**config.mk**
```make
export PLATFORM = ihp-sg13g2
export DESIGN_NAME = spell_bus_master
export DESIGN_NICKNAME = d
export VERILOG_FILES = /design/src/rtl/spell_bus_master.sv
export SDC_FILE = /design/constraint.sdc
export NUM_CORES = 1
export LEC_CHECK = 0
export BUFFER_PORTS_ARGS = -buffer_cell sg13g2_buf_4
export CAP_MARGIN = 20
export CORE_MARGIN = 20
export CORE_UTILIZATION = 55
export DETAILED_ROUTE_END_ITERATION = 10
export PLACE_DENSITY = 0.86
export SYNTH_ARGS = -nofsm -noshare
export SYNTH_HDL_FRONTEND = slang
export SYNTH_SLANG_ARGS = --single-unit
```
**constraint.sdc**
```tcl
create_clock -name clock -period 1.7 [get_ports clock]
set_input_delay 0.34 -clock clock [delete_from_list [all_inputs] [get_ports clock]]
set_output_delay 0.34 -clock clock [all_outputs]
set_load 0.01 [all_outputs]
```
**src/rtl/spell_bus_master.sv**
```systemverilog
// ---------------------------------------------------------------------------
// spell_bus_master
//
// Single-outstanding initiator for the spell peripheral bus. One command is
// accepted, issued to the bus as a one-cycle bus_select strobe, and then
// waited on. The reply is either the peripheral's data or a timeout abort.
// It is presented on the response channel until it is taken.
//
// Parameters
//   TIMEOUT        number of WAIT cycles without bus_data_ready before the
//                  transaction is aborted (legal range 1..15)
//
// Ports
//   clock          sole clock, rising edge
//   reset          synchronous, active-low
//   cmd_valid      in   command offered
//   cmd_ready      out  command accepted this edge when cmd_valid is also 1
//   cmd_write      in   1 = write, 0 = read
//   cmd_addr [7:0] in   bus address
//   cmd_wdata[7:0] in   write data
//   rsp_valid      out  response available
//   rsp_ready      in   response consumed this edge when rsp_valid is also 1
//   rsp_rdata[7:0] out  read data (0x00 on timeout)
//   rsp_timeout    out  1 = transaction aborted by timeout
//   bus_select     out  one-cycle access strobe
//   bus_addr [7:0] out  bus address, stable from strobe until the reply
//   bus_wdata[7:0] out  bus write data, stable likewise
//   bus_write      out  bus direction, stable likewise
//   bus_rdata[7:0] in   peripheral read data
//   bus_data_ready in   peripheral reply strobe
//   timeout_count[7:0] out  timed-out transactions since reset, saturating
//   o_dbg_state[1:0]   out  current FSM state (IDLE=0 STROBE=1 WAIT=2 RESP=3)
//
// Handshake rule for both channels: a transfer happens at a rising edge
// where valid and ready are both 1. The master holds rsp_valid and the
// response fields unchanged until that edge. cmd_ready does not depend on
// cmd_valid.
// ---------------------------------------------------------------------------
module spell_bus_master #(
   parameter int TIMEOUT = 8
) (
   input  logic       clock,
   input  logic       reset,
   input  logic       cmd_valid,
   output logic       cmd_ready,
   input  logic       cmd_write,
   input  logic [7:0] cmd_addr,
   input  logic [7:0] cmd_wdata,
   output logic       rsp_valid,
   input  logic       rsp_ready,
   output logic [7:0] rsp_rdata,
   output logic       rsp_timeout,
   output logic       bus_select,
   output logic [7:0] bus_addr,
   output logic [7:0] bus_wdata,
   output logic       bus_write,
   input  logic [7:0] bus_rdata,
   input  logic       bus_data_ready,
   output logic [7:0] timeout_count,
   output logic [1:0] o_dbg_state
);

   typedef enum logic [1:0] {
      ST_IDLE   = 2'd0,
      ST_STROBE = 2'd1,
      ST_WAIT   = 2'd2,
      ST_RESP   = 2'd3
   } state_t;

   // Last wait-counter value before an abort: TIMEOUT WAIT cycles in total.
   localparam logic [3:0] LP_WAIT_LAST = 4'(TIMEOUT - 1);

   state_t     r_state;
   logic       r_bus_select;
   logic [7:0] r_bus_addr;
   logic [7:0] r_bus_wdata;
   logic       r_bus_write;
   logic       r_rsp_valid;
   logic [7:0] r_rsp_rdata;
   logic       r_rsp_timeout;
   logic [3:0] r_wait_cnt;
   logic [7:0] r_timeout_count;

   state_t     w_state;
   logic       w_bus_select;
   logic [7:0] w_bus_addr;
   logic [7:0] w_bus_wdata;
   logic       w_bus_write;
   logic       w_rsp_valid;
   logic [7:0] w_rsp_rdata;
   logic       w_rsp_timeout;
   logic [3:0] w_wait_cnt;
   logic [7:0] w_timeout_count;
   logic       w_cmd_ready;

   // cmd_ready is the one output that is not a flop. It must drop while
   // reset is low, and it must drop while a stale bus_data_ready is present,
   // in the same cycle those inputs change. The FSM term is still registered.
   assign w_cmd_ready = (r_state == ST_IDLE) && !bus_data_ready && reset;

   always_comb begin
      w_state         = r_state;
      w_bus_select    = 1'b0;
      w_bus_addr      = r_bus_addr;
      w_bus_wdata     = r_bus_wdata;
      w_bus_write     = r_bus_write;
      w_rsp_valid     = r_rsp_valid;
      w_rsp_rdata     = r_rsp_rdata;
      w_rsp_timeout   = r_rsp_timeout;
      w_wait_cnt      = r_wait_cnt;
      w_timeout_count = r_timeout_count;

      case (r_state)
         ST_IDLE: begin
            if (cmd_valid && w_cmd_ready) begin
               w_bus_addr   = cmd_addr;
               w_bus_wdata  = cmd_wdata;
               w_bus_write  = cmd_write;
               w_bus_select = 1'b1;
               w_state      = ST_STROBE;
            end
         end

         // The strobe lasts exactly one cycle. w_bus_select defaults to 0
         // here, so the peripheral sees each access once.
         ST_STROBE: begin
            w_wait_cnt = 4'd0;
            w_state    = ST_WAIT;
         end

         ST_WAIT: begin
            if (bus_data_ready) begin
               w_rsp_rdata   = bus_rdata;
               w_rsp_timeout = 1'b0;
               w_rsp_valid   = 1'b1;
               w_state       = ST_RESP;
            end else if (r_wait_cnt == LP_WAIT_LAST) begin
               w_rsp_rdata   = 8'h00;
               w_rsp_timeout = 1'b1;
               w_rsp_valid   = 1'b1;
               if (r_timeout_count != 8'hFF) begin
                  w_timeout_count = r_timeout_count + 8'd1;
               end
               w_state       = ST_RESP;
            end else begin
               w_wait_cnt = r_wait_cnt + 4'd1;
            end
         end

         ST_RESP: begin
            if (rsp_ready) begin
               w_rsp_valid = 1'b0;
               w_state     = ST_IDLE;
            end
         end

         default: begin
            w_rsp_valid = 1'b0;
            w_state     = ST_IDLE;
         end
      endcase
   end

   always_ff @(posedge clock) begin
      if (!reset) begin
         r_state         <= ST_IDLE;
         r_bus_select    <= 1'b0;
         r_bus_addr      <= 8'h00;
         r_bus_wdata     <= 8'h00;
         r_bus_write     <= 1'b0;
         r_rsp_valid     <= 1'b0;
         r_rsp_rdata     <= 8'h00;
         r_rsp_timeout   <= 1'b0;
         r_wait_cnt      <= 4'd0;
         r_timeout_count <= 8'h00;
      end else begin
         r_state         <= w_state;
         r_bus_select    <= w_bus_select;
         r_bus_addr      <= w_bus_addr;
         r_bus_wdata     <= w_bus_wdata;
         r_bus_write     <= w_bus_write;
         r_rsp_valid     <= w_rsp_valid;
         r_rsp_rdata     <= w_rsp_rdata;
         r_rsp_timeout   <= w_rsp_timeout;
         r_wait_cnt      <= w_wait_cnt;
         r_timeout_count <= w_timeout_count;
      end
   end

   assign cmd_ready     = w_cmd_ready;
   assign rsp_valid     = r_rsp_valid;
   assign rsp_rdata     = r_rsp_rdata;
   assign rsp_timeout   = r_rsp_timeout;
   assign bus_select    = r_bus_select;
   assign bus_addr      = r_bus_addr;
   assign bus_wdata     = r_bus_wdata;
   assign bus_write     = r_bus_write;
   assign timeout_count = r_timeout_count;
   assign o_dbg_state   = r_state;

endmodule

```
# Yosys cells after proc, flatten, opt, wreduce, memory -nomap -nowiden
# Cells that the tools add are included.
totals:
  output_inout_bits: 39
  ff_bits: 42
  inputBits: 30
  word_cells: 54
classes:
  n_bitwise: 1
  n_mux: 16
  add_sub_neg: 2
  eq_ne: 10
  n_reduce_logical: 15
ops:
  columns: ["operator", "n"]
  rows:
  - ["$mux W8", 2]
  - ["$reduce_and A3 Y1", 3]
  - ["$add A8 B1 Y8 const B", 1]
  - ["$mux W2", 4]
  - ["$mux W4", 2]
  - ["$ne A8 B8 Y1 const B", 1]
  - ["$pmux W2 S4", 1]
  - ["$pmux W4 S2", 1]
  - ["$ne A2 B2 Y1 const B", 3]
  - ["$reduce_and A2 Y1", 3]
  - ["$reduce_bool A2 Y1", 3]
  - ["$mux W1", 5]
  - ["$add A4 B1 Y4 const B", 1]
  - ["$eq A2 B2 Y1 const B", 2]
  - ["$eq A4 B3 Y1 const B", 1]
  - ["$reduce_and A4 Y1", 1]
  - ["$logic_and A1 B1 Y1", 3]
  - ["$ne A3 B3 Y1 const B", 1]
  - ["$eq A2 B1 Y1 const B", 1]
  - ["$logic_not A2 Y1", 1]
  - ["$ne A2 B1 Y1 const B", 1]
  - ["$pmux W1 S2", 1]
  - ["$logic_not A1 Y1", 1]
  - ["$not A1 Y1", 1]

# Depth between registers and ports, before layout
# Gate-level depths: netlist of run 1.
depth:
  ltp_word: 6
  depth_mapped: 8

# Worst setup path before layout of run 1
# OpenSTA, ideal clock, no wires.
synth_path:
  kind: "in2reg"
  startpoint: "input port reset"
  endpoint: "register r_bus_addr[0], in the netlist bus_addr[0]"
  setup_slack_ns: 0.446
  cell_stages: 8
  setup_time_ns: 0.117
  path_buffers: 3
  arrival_time_ns: 1.137
  required_time_ns: 1.583
  cell_sequence: "buf_2 inv_1 nor4_2 and2_1 buf_8 buf_8 mux2_1 and2_1"
synth_via:
  elab_chain_cells: 3
synth_rtl:
  columns: ["item", "line", "rtl"]
  rows:
  - ["start: declaration", "43", "input logic reset,"]
  - ["$logic_and A1 B1 Y1", "99", "assign w_cmd_ready = (r_state == ST_IDLE) && !bus_data_ready && reset;"]
  - ["named net cmd_ready", "45", "output logic cmd_ready,"]
  - ["$logic_and A1 B1 Y1", "115", "if (cmd_valid && w_cmd_ready) begin"]
  - ["$reduce_and A2 Y1 (no line)", null, null]
  - ["end signal: assignment", "179", "r_bus_addr <= w_bus_addr;"]
  - ["end: declaration", "75", "logic [7:0] r_bus_addr;"]
# The timed path passes the listed nets, and every way through them passes these cells.
# A chain may end at the register's enable or synchronous reset.

# Final worst setup path of run 1
layout_path:
  startpoint: "register r_state[1], in the netlist o_dbg_state[1]"
  endpoint: "register r_bus_addr[5], in the netlist bus_addr[5]"
layout_via:
  elab_chain_cells: 5
layout_rtl:
  columns: ["item", "line", "rtl"]
  rows:
  - ["start: declaration", "73", "state_t r_state;"]
  - ["start signal: assignment", "177", "r_state <= w_state;"]
  - ["$logic_not A2 Y1 *", "99, 113", null]
  - ["$logic_and A1 B1 Y1 (2 in a row)", "99", null]
  - ["$logic_and A1 B1 Y1", "115", null]
  - ["$reduce_and A2 Y1 (no line) *", null, null]
# Every way passes the cells marked *; elsewhere a longest branch is shown, timed or not.

==> reports/qor.yml, run 1 <==
outcome:
  status: "finished, final reports clean"
clocking:
  cts_made_buffers: 9
  clk_latency_ns: 0.23
  clk_pin_slew_ns: 0.04
  cts.htree.levels: 3
  cts_setup_buffers: 0
  cts.sinks: 42
  ctsResizeCount: 0
  clockRootBuffer: "buf_4"
  postCtsHoldBufs: 0
  cts.path.max_buffers: 2
  cts_tree: "built"
routing:
  num_vias: 1506
  drtPass1Iterations: 4
  viasPerCell: 5.003
  totalWireLength_um: 6952
  ant_nets: 0
  drt-wirelength-per-cell_um: 23.10
  drt_iter0_markers: 71
  drcViolationCount: 0
timing:
  fin_crit_sh_pct: 71.80
  rsz0062_at_grt: "no"
  fin_setup_tns_ns: 0
  drv_slew: 0
  drv_fanout: 0
  clock_skew_ns: 0.005959
  hold_viol_final: 0
  setup_viol: 0
  fmax_ghz: 0.8193
  max-slew-margin-rel_pct: 87.92
  worst_pin_slew_ns: 0.3029
  holdWs_ns: 0.2933
  period_minus_slack_ns: 1.221
worst_hold_path:
  hp-class: "in -> reg"
grt:
  grt_use_total_pct: 7.153
  grt_pass1_vias: 1641
  metal4_usage_pct: 0
  grt_max_degree: 9
  use_metal3_pct: 9.680
  globalRoutemetal2Util_pct: 20.34
  overflow: 0
  antenna_found_initial: 0
  busiest_layer: "Metal2"
  grt_pass1_wl_um: 11040
synth:
  synth_seq_cells: 42
  postSynthCellCount: 174
  yosysTopAreaCell: "dfrbpq_1"
  synth.top_cell.area_share_pct: 58.58
  syn_area_mm2: 0.003513
  ys_types: 29
  syn-mean-instance-area_um2: 20.19
  synth_top_cells_by_area: "dfrbpq_1, mux2_1, and2_1"
  synth-seq-area-share_pct: 58.58
  ys_warn_count: 1
critical_path:
  crit_end: "bus_addr[5]"
  r2r_cells: 5
  required_ns: 1.82
  crit_path_start_kind: "flop"
  cp-end-kind: "flop"
  rr_endpoint: "bus_addr[5]"
  crit_path_max_fanout: 8
  crit_type: "reg -> reg"
  arrival_ns: 1.34
  r2r-start: "o_dbg_state[1]"
  rrSetupSlack_ns: 0.48
  cp-startpoint: "o_dbg_state[1]"
floorplan:
  num_rows: 20
  core_mm2: 0.006024
  tapCellCount: 0
  io_pins: 69
  die-area_mm2: 0.01438
  die_h_um: 119.9
  die_w_um: 119.9
  initial_core_util_pct: 58.31
final_layout:
  final_nets: 327
  diodes: 0
  drive_gt1_share_pct: 27.24
  syn_to_final_growth_pct: 40.24
job:
  drv_cap: 0
power_and_ir_drop:
  powerDensity_mw_per_mm2: 395.6
  ir_drop_uv: 3599
  p_leak_nw: 103.5
placed_design:
  portBuffers: 68
  dp_hpwl_um: 5717
  globalplace.congestion: 0.4817
## layer usage
metal	routed length, µm	vias to the layer above
Metal1	-	839
Metal2	4161	641
Metal3	2688	26
Metal4	103	0
Metal5	0	-
## report_power, final
part | total (mW) | internal (mW) | switching (mW)
Sequential | 1.37 | 1.36 | 0.00957
Combinational | 0.152 | 0.0870 | 0.0652
Clock | 0.422 | 0.205 | 0.218
Total | 1.95 | 1.66 | 0.292
## synthesized netlist by cell type
library cell,number
mux2_1,17
nand2b_1,4
tiehi,1
inv_1,5
buf_2,1
nand3_1,7
and2_1,20
nor3_1,2
o21ai_1,6
a221oi_1,2
nor2_1,19
xor2_1,5
nor2b_1,3
xnor2_1,1
a22oi_1,8
nor4_2,2
and3_1,2
buf_1,5
nand4_1,4
nand2_1,4
nor3_2,1
nand2b_2,1
buf_8,3
or2_1,1
and4_1,2
buf_4,1
nand3b_1,1
a21oi_1,4
dfrbpq_1,42
## registers in the layout, summed over array words and instances (netlist names)
name / cells
bus_write: 1
bus_wdata: 8
rsp_rdata: 8
rsp_timeout: 1
timeout_count: 8
o_dbg_state: 2
bus_addr: 8
rsp_valid: 1
r_wait_cnt: 4
bus_select: 1
## metrics by stage
stage	instances	instance area (µm²)	util [%]	worst slack [ns]	power, mW
after global routing	301	4926	81.78	0.3491	2.014
after detailed placement	286	4763	79.07	0.3091	1.542
final	301	4926	81.78	0.4795	1.949
after global placement	286	4763	79.07	0.3751	1.539
after floorplan	215	3810	-	0.4458	1.466
after CTS	301	4926	81.78	0.4747	1.961
## cells by family (layout without fill, tap and decap cells)
kind of cell    count (synthesis)  count (layout)  share of synthesized area (%)
xor+xnor                        6               6                          2.480
compound gates                 20              20                          5.880
flops                          42              42                          58.58
simple gates                   73              73                          19.58
mux                            17              17                          8.782
other cells                     1              42                         0.2066
buf+inv                        15             101                          4.494
## how the worst min path moves through the flow
stage                       start             to  cells after the start
CTS                  bus_rdata[3]   rsp_rdata[3]                      3
floorplan           r_wait_cnt[3]  r_wait_cnt[3]                      2
global route         bus_rdata[6]   rsp_rdata[6]                      3
finish               bus_rdata[4]   rsp_rdata[4]                      3
global placement      rsp_timeout    rsp_timeout                      2
detailed placement    rsp_timeout    rsp_timeout                      2
## critical path, stage by stage, from the launching register on
cell	delay [ns]
dfrbpq_1	0.22
nor4_2	0.18
and2_1	0.20
buf_1	0.22
mux2_1	0.21
and2_1	0.08
## final cells by class
cell class / count / area, µm²
Sequential cell: 42 / 2058
Multi-Input combinational cell: 116 / 1290
Fill cell: 247 / 1098
Timing Repair Buffer: 81 / 1083
Tie cell: 42 / 304.8
Clock buffer: 9 / 130.6
Clock inverter: 6 / 32.66
Inverter: 5 / 27.22
## placed cells by master, fill, tap and decap left out, types with 6 or more instances in the layout
master / count
mux2_1: 17
tiehi: 42
nand3_1: 7
a22oi_1: 8
o21ai_1: 6
buf_4: 77
nor2_1: 19
inv_1: 11
and2_1: 20
dfrbpq_1: 42
buf_1: 12
Note: power is estimated with default switching activity, not from simulation.
==> run 2, diff against run 1 <==
--- a/config.mk
+++ b/config.mk
@@ -8,9 +8,9 @@
 export BUFFER_PORTS_ARGS = -buffer_cell sg13g2_buf_4
 export CAP_MARGIN = 20
 export CORE_MARGIN = 20
-export CORE_UTILIZATION = 55
+export CORE_UTILIZATION = 51
 export DETAILED_ROUTE_END_ITERATION = 10
-export PLACE_DENSITY = 0.86
+export PLACE_DENSITY = 0.8
 export SYNTH_ARGS = -nofsm -noshare
 export SYNTH_HDL_FRONTEND = slang
 export SYNTH_SLANG_ARGS = --single-unit
==> constraint.sdc (replaced) <==
create_clock -name clock -period 1.15 [get_ports clock]
set_input_delay 0.23 -clock clock [delete_from_list [all_inputs] [get_ports clock]]
set_output_delay 0.23 -clock clock [all_outputs]
set_load 0.01 [all_outputs]
==> run 2 against run 1 <==
  * Non-clock buffer count rose by 9
  * Combinational power increased by 50%
  * Routed wire length down 2.2%
  * Die area is 5.2% higher
  * Total power increased by 49%
  * Via count is essentially flat
  * Global-route usage down 0.75 points
  * Final area up 1.8%
  * First-iteration DRC count decreased by 14%
  * Critical endpoint is now timeout_count[4]
  * Largest cell class unchanged
==> reports/qor.yml, run 2 (same netlist as run 1, synthesis figures left out) <==
job:
  drv_cap: 0  # unchanged
grt:
  antenna_found_initial: 0  # unchanged
  grt_pass1_vias: 1623  # was 1,641
  grt_use_total_pct: 6.403  # was 7.153%
  overflow: 0  # unchanged
  grt_max_degree: 9  # unchanged
  grt_pass1_wl_um: 10640  # was 11,040 µm
routing:
  totalWireLength_um: 6797  # was 6952 µm
  drcViolationCount: 0  # unchanged
  viasPerCell: 4.861  # was 5.003
  drtPass1Iterations: 4  # unchanged
  ant_nets: 0  # unchanged
  drt-wirelength-per-cell_um: 21.93  # was 23.10 µm
  metal3_length_um: 2782  # was 2688 µm
  num_vias: 1507  # was 1,506
  wl_metal2_um: 3994  # was 4161 µm
  dr_wl_metal4_um: 20  # was 103 µm
  drt_iter0_markers: 61  # was 71
power_and_ir_drop:
  seqPwrFrac_pct: 70.0  # was 70.5%
  p_sw_mw: 0.4458  # was 0.2923 mW
  p_int_mw: 2.453  # was 1.656 mW
  power.total_mw: 2.899  # was 1.949 mW
  power.share.clock_pct: 22.1  # was 21.7%
  p_leak_nw: 134.2  # was 103.5 nW
  powerDensity_mw_per_mm2: 578.3  # was 395.6 mW/mm²
  swShare_pct: 15.38  # was 15.00%
  ir_drop_uv: 6048  # was 3599 µV
  combPwrFrac_pct: 7.9  # was 7.8%
final_layout:
  final_nets: 336  # was 327
  finalInstanceArea_mm2: 0.005013  # was 0.004926 mm²
  syn_to_final_growth_pct: 42.72  # was 40.24%
  fillers: 275  # was 247
  layout_commonest_cell: "buf_4"  # unchanged
  layout_common_cells: "buf_4, tiehi, dfrbpq_1"  # was buf_4, dfrbpq_1, tiehi
  diodes: 0  # unchanged
  multi_input_area_mm2: 0.001292  # was 0.001290 mm²
  regArea_mm2: 0.002061  # was 0.002058 mm²
  drive_gt1_share_pct: 28.39  # was 27.24%
placed_design:
  postPlaceCellArea_mm2: 0.004806  # was 0.004763 mm²
  dp_hpwl_um: 5547  # was 5717 µm
  globalplace.congestion: 0.5246  # was 0.4817
  portBuffers: 68  # unchanged
worst_hold_path:
  min_to: "rsp_rdata[2]"  # was rsp_rdata[4]
  min_path_cells: 3  # unchanged
  hp-class: "in -> reg"  # unchanged
  min_from: "bus_rdata[2]"  # was bus_rdata[4]
critical_path:
  rr_endpoint: "timeout_count[4]"  # was bus_addr[5]
  rrSetupSlack_ns: 0.06  # was 0.48 ns
  r2r-start: "o_dbg_state[0]"  # was o_dbg_state[1]
  cp.buffers_inverters: 1  # unchanged
  cp-end-kind: "flop"  # unchanged
  crit_chain: "nand2b_2 > nor4_2 > buf_2 > nand3_1 > xor2_1 > nor2_1"  # was nor4_2 > and2_1 > buf_1 > mux2_1 > and2_1
  slowest_delay_ns: 0.22  # about the same
  required_ns: 1.25  # was 1.82 ns
  arrival_ns: 1.19  # was 1.34 ns
  crit_path_max_fanout: 5  # was 8
  r2r_cells: 6  # was 5
  crit_path_start_kind: "flop"  # unchanged
  path_delay_family: "simple AND/OR/NAND/NOR gates"  # unchanged
  slowest_stage: "dfrbpq_1"  # unchanged
  crit_type: "reg -> reg"  # unchanged
clocking:
  cts_made_buffers: 9  # unchanged
  clk_pin_slew_ns: 0.05  # was 0.04 ns
  postCtsHoldBufs: 0  # unchanged
  cts.sinks: 42  # unchanged
  cts.htree.levels: 3  # unchanged
  cts.path.max_buffers: 2  # unchanged
  clockRootBuffer: "buf_4"  # unchanged
  cts_tree: "built"  # unchanged
  clk_latency_ns: 0.23  # about the same
timing:
  drv_fanout: 0  # unchanged
  hold_viol_final: 0  # unchanged
  setup_viol: 0  # unchanged
  worst_pin_slew_ns: 0.1667  # was 0.3029 ns
  fin_crit_sh_pct: 94.63  # was 71.80%
  rsz0062_at_grt: "yes"  # was no
  clock_skew_ns: 0.005145  # was 0.005959 ns
  drv_slew: 0  # unchanged
  period_minus_slack_ns: 1.088  # was 1.221 ns
  fmax_ghz: 0.9190  # was 0.8193 GHz
  fin_setup_tns_ns: 0  # unchanged
  max-slew-margin-rel_pct: 93.35  # was 87.92%
floorplan:
  initial_core_util_pct: 53.60  # was 58.31%
  die_h_um: 123.0  # was 119.9 µm
  die_w_um: 123.0  # was 119.9 µm
  die-area_mm2: 0.01513  # was 0.01438 mm²
  core_mm2: 0.006554  # was 0.006024 mm²
  io_pins: 69  # unchanged
  tapCellCount: 0  # unchanged
  num_rows: 21  # was 20
outcome:
  status: "finished, final reports clean"  # unchanged
-- run 2: cell count changes in the layout (fill, tap and decap cells not counted) --
cell,previous run,this run
dfrbpq_2,0,2
buf_4,77,79
and2_1,20,19
and2_2,0,1
buf_2,1,2
dfrbpq_1,42,40
buf_1,12,18
-- run 2: power by group through the flow --
stage | registers (mW) | clock network [mW] | logic, mW
6_report | 2.03 | 0.640 | 0.228
4_1_cts | 2.03 | 0.658 | 0.227
3_3_place_gp | 2.06 | 0 | 0.223
5_1_grt | 2.03 | 0.721 | 0.249
2_1_floorplan | 2.06 | 0 | 0.108
3_5_place_dp | 2.06 | 0 | 0.226
-- run 2: repair_timing --
action,4_1_cts,5_1_grt
gates resized for setup,0,6
setup buffers,0,4
endpoints found under the setup margin,0,22
-- run 2: worst max path at each step --
stage	cells past startpoint	to	from	slack (ns)
after detailed placement	7	bus_addr[6]	reset	-0.05
after CTS	6	timeout_count[4]	o_dbg_state[0]	0.006
after global routing	6	rsp_rdata[1]	r_wait_cnt[2]	-0.03
after floorplan	8	bus_addr[0]	reset	0.006
after global placement	6	bus_addr[7]	bus_data_ready	0.02
final	6	timeout_count[4]	o_dbg_state[0]	0.06
-- run 2: area by class of cell --
type	instances	share of cell area [%]
clock buffers	9	2.606
clock inverters	6	0.6515
inverters	5	0.5429
multi-input cells	116	25.77
flip-flops and latches	42	41.11
tie cells	42	6.080
repair buffers	90	23.24
-- run 2: stage by stage --
| step | hold slack (ns) | worst slack (ns) | util (%) | instances |
|---|---|---|---|---|
| floorplan | 0.2857 | 0.005806 | - | 215 |
| global placement | 0.2881 | 0.01786 | 73.34 | 291 |
| detailed placement | 0.2920 | -0.04908 | 73.34 | 291 |
| CTS | 0.1744 | 0.005531 | 75.83 | 306 |
| global route | 0.1604 | -0.02527 | 76.50 | 310 |
| finish | 0.1827 | 0.06181 | 76.50 | 310 |
-- run 2: per-layer routing --
layer	track usage [%]	vias to the layer above	part of all wire, %
Metal3	9.668	6	41
Metal2	16.85	647	59
Metal4	0	0	0.29
Metal5	0	-	0
Metal1	-	854	-
-- run 2: worst register-to-register path: cells and delay by family (launching register included) --
kind / cells / stage delay [ns]
XOR/XNOR: 1 / 0.13
buffers and inverters: 1 / 0.14
flip-flops: 1 / 0.22
AND/OR/NAND/NOR: 4 / 0.48
==> run 3, diff against run 2 <==
==> constraint.sdc (replaced) <==
create_clock -name clock -period 1.15 [get_ports clock]
set_input_delay 0.0575 -clock clock [delete_from_list [all_inputs] [get_ports clock]]
set_output_delay 0.0575 -clock clock [all_outputs]
set_load 0.01 [all_outputs]
==> run 3 against run 2 <==
  * Sequential power is essentially flat
  * Via count up 0.66%
  * Worst setup slack worse by 0.028 ns
  * First-iteration DRC count did not move
  * Clock power down 2%
  * Largest cell class unchanged
==> reports/qor.yml, run 3 (same netlist as run 1, synthesis figures left out) <==
timing:
  period_minus_slack_ns: 1.116  # was 1.088 ns
  fmax_ghz: 0.8961  # was 0.9190 GHz
  worst_pin_slew_ns: 0.1710  # was 0.1667 ns
  clock_skew_ns: 0.004762  # was 0.005145 ns
  drv_fanout: 0  # unchanged
  fin_crit_sh_pct: 97.04  # was 94.63%
  drv_slew: 0  # unchanged
  rsz0062_at_grt: "yes"  # unchanged
  hold_viol_final: 0  # unchanged
  max-slew-margin-rel_pct: 93.18  # was 93.35%
  setup_viol: 0  # unchanged
placed_design:
  portBuffers: 68  # unchanged
  dp.cells: 288  # was 291
  dp_hpwl_um: 5735  # was 5547 µm
  globalplace.congestion: 0.5298  # was 0.5246
critical_path:
  r2r-start: "r_wait_cnt[1]"  # was o_dbg_state[0]
  crit_path_start_kind: "flop"  # unchanged
  required_ns: 1.25  # about the same
  crit_type: "reg -> reg"  # unchanged
  cp-startpoint: "r_wait_cnt[1]"  # was o_dbg_state[0]
  crit_path_max_fanout: 5  # unchanged
  cp-end-kind: "flop"  # unchanged
  arrival_ns: 1.21  # was 1.19 ns
worst_hold_path:
  min_from: "bus_rdata[2]"  # unchanged
  hp-class: "in -> reg"  # unchanged
final_layout:
  drive_gt1_share_pct: 29.41  # was 28.39%
  layout_commonest_cell: "buf_4"  # unchanged
  diodes: 0  # unchanged
  fillers: 277  # was 275
  final_util_pct: 76.14  # was 76.50%
  syn_to_final_growth_pct: 42.05  # was 42.72%
  layout_common_cells: "buf_4, tiehi, dfrbpq_1"  # unchanged
  fin_cells: 306  # was 310
  final_nets: 332  # was 336
clocking:
  clk_pin_slew_ns: 0.05  # about the same
  cts.htree.levels: 3  # unchanged
  clk_latency_ns: 0.22  # was 0.23 ns
  cts_made_buffers: 9  # unchanged
  postCtsHoldBufs: 0  # unchanged
  cts_tree: "built"  # unchanged
  cts.path.max_buffers: 2  # unchanged
  clockRootBuffer: "buf_4"  # unchanged
  cts.sinks: 42  # unchanged
routing:
  drt-wirelength-per-cell_um: 22.61  # was 21.93 µm
  drcViolationCount: 0  # unchanged
  ant_nets: 0  # unchanged
  totalWireLength_um: 6920  # was 6797 µm
  drt_iter0_markers: 61  # unchanged
  drtPass1Iterations: 6  # was 4
  viasPerCell: 4.958  # was 4.861
  num_vias: 1517  # was 1,507
job:
  drv_cap: 0  # unchanged
grt:
  antenna_found_initial: 0  # unchanged
  grt_pass1_vias: 1630  # was 1,623
  overflow: 0  # unchanged
  grt_max_degree: 9  # unchanged
  grt_use_total_pct: 6.429  # was 6.403%
  grt_pass1_wl_um: 10740  # was 10,640 µm
floorplan:
  die_w_um: 123.0  # unchanged
  core_mm2: 0.006554  # unchanged
  io_pins: 69  # unchanged
  die-area_mm2: 0.01513  # unchanged
  num_rows: 21  # unchanged
  tapCellCount: 0  # unchanged
  initial_core_util_pct: 53.60  # unchanged
  die_h_um: 123.0  # unchanged
power_and_ir_drop:
  ir_drop_uv: 7069  # was 6048 µV
  powerDensity_mw_per_mm2: 579.0  # was 578.3 mW/mm²
  p_leak_nw: 134.7  # was 134.2 nW
outcome:
  status: "finished, final reports clean"  # unchanged
-- run 3: cell types whose count changed in the layout (fill, tap and decap cells not counted), sizes merged --
| cell | before | now |
|---|---|---|
| buf | 99 | 95 |
-- run 3: final cells by class --
type	instances	area, µm²	share of cell area [%]
timing repair buffer	86	1138	22.80
multi-input combinational	116	1295	25.96
inverter	5	27.22	0.5455
sequential	42	2061	41.31
clock inverter	6	32.66	0.6545
tie	42	304.8	6.109
clock buffer	9	130.6	2.618
-- run 3: path summary, 6_finish.rpt --
| kind | to | slack (ns) | depth (start not counted) |
|---|---|---|---|
| min reg2reg | rsp_timeout | 0.30 | 2 |
| max reg2reg | timeout_count[4] | 0.03 | 6 |
| max | timeout_count[4] | 0.03 | 6 |
| min | rsp_rdata[2] | 0.02 | 3 |
-- run 3: repair_timing --
| action | 4_1_cts | 5_1_grt |
|---|---|---|
| setup buffers | 0 | 3 |
| endpoints found under the setup margin | 2 | 13 |
| gates resized for setup | 2 | 4 |
| pin swaps | 0 | 2 |
-- run 3: per-stage QoR --
stage                     setup slack [ns]  hold WS, ns  instance area (µm²)  power (mW)  setup TNS (ns)
after floorplan                    0.02374       0.1478                 3810       2.167               0
after global placement             0.06334       0.2357                 4792       2.279               0
after detailed placement           0.01615       0.2414                 4792       2.283               0
after CTS                          0.02557     0.003882                 4959       2.911               0
after global routing              -0.04743     0.002204                 4990       2.983         -0.2633
final                              0.03400      0.01685                 4990       2.889               0
-- run 3: routing by layer --
metal / GRT usage (%) / vias up / share of wire (%) / wire length (µm)
Metal5: 0 / - / 0 / 0
Metal4: 0 / 0 / 0.95 / 66
Metal3: 9.506 / 14 / 40 / 2798
Metal2: 17.19 / 660 / 59 / 4055
Metal1: - / 843 / - / -
-- run 3: power by group --
part	total (mW)	internal, mW	switching (mW)
sequential	2.03	2.02	0.0136
clock	0.629	0.303	0.326
combinational	0.229	0.132	0.0966
total	2.89	2.45	0.437
-- run 3: worst max-delay path: stages, from the launching register on --
cell and delay (ns):
dfrbpq_2 0.21, nand3_1 0.14, nor4_2 0.19, buf_2 0.14, nand3_1 0.12, xor2_1 0.12, nor2_1 0.07
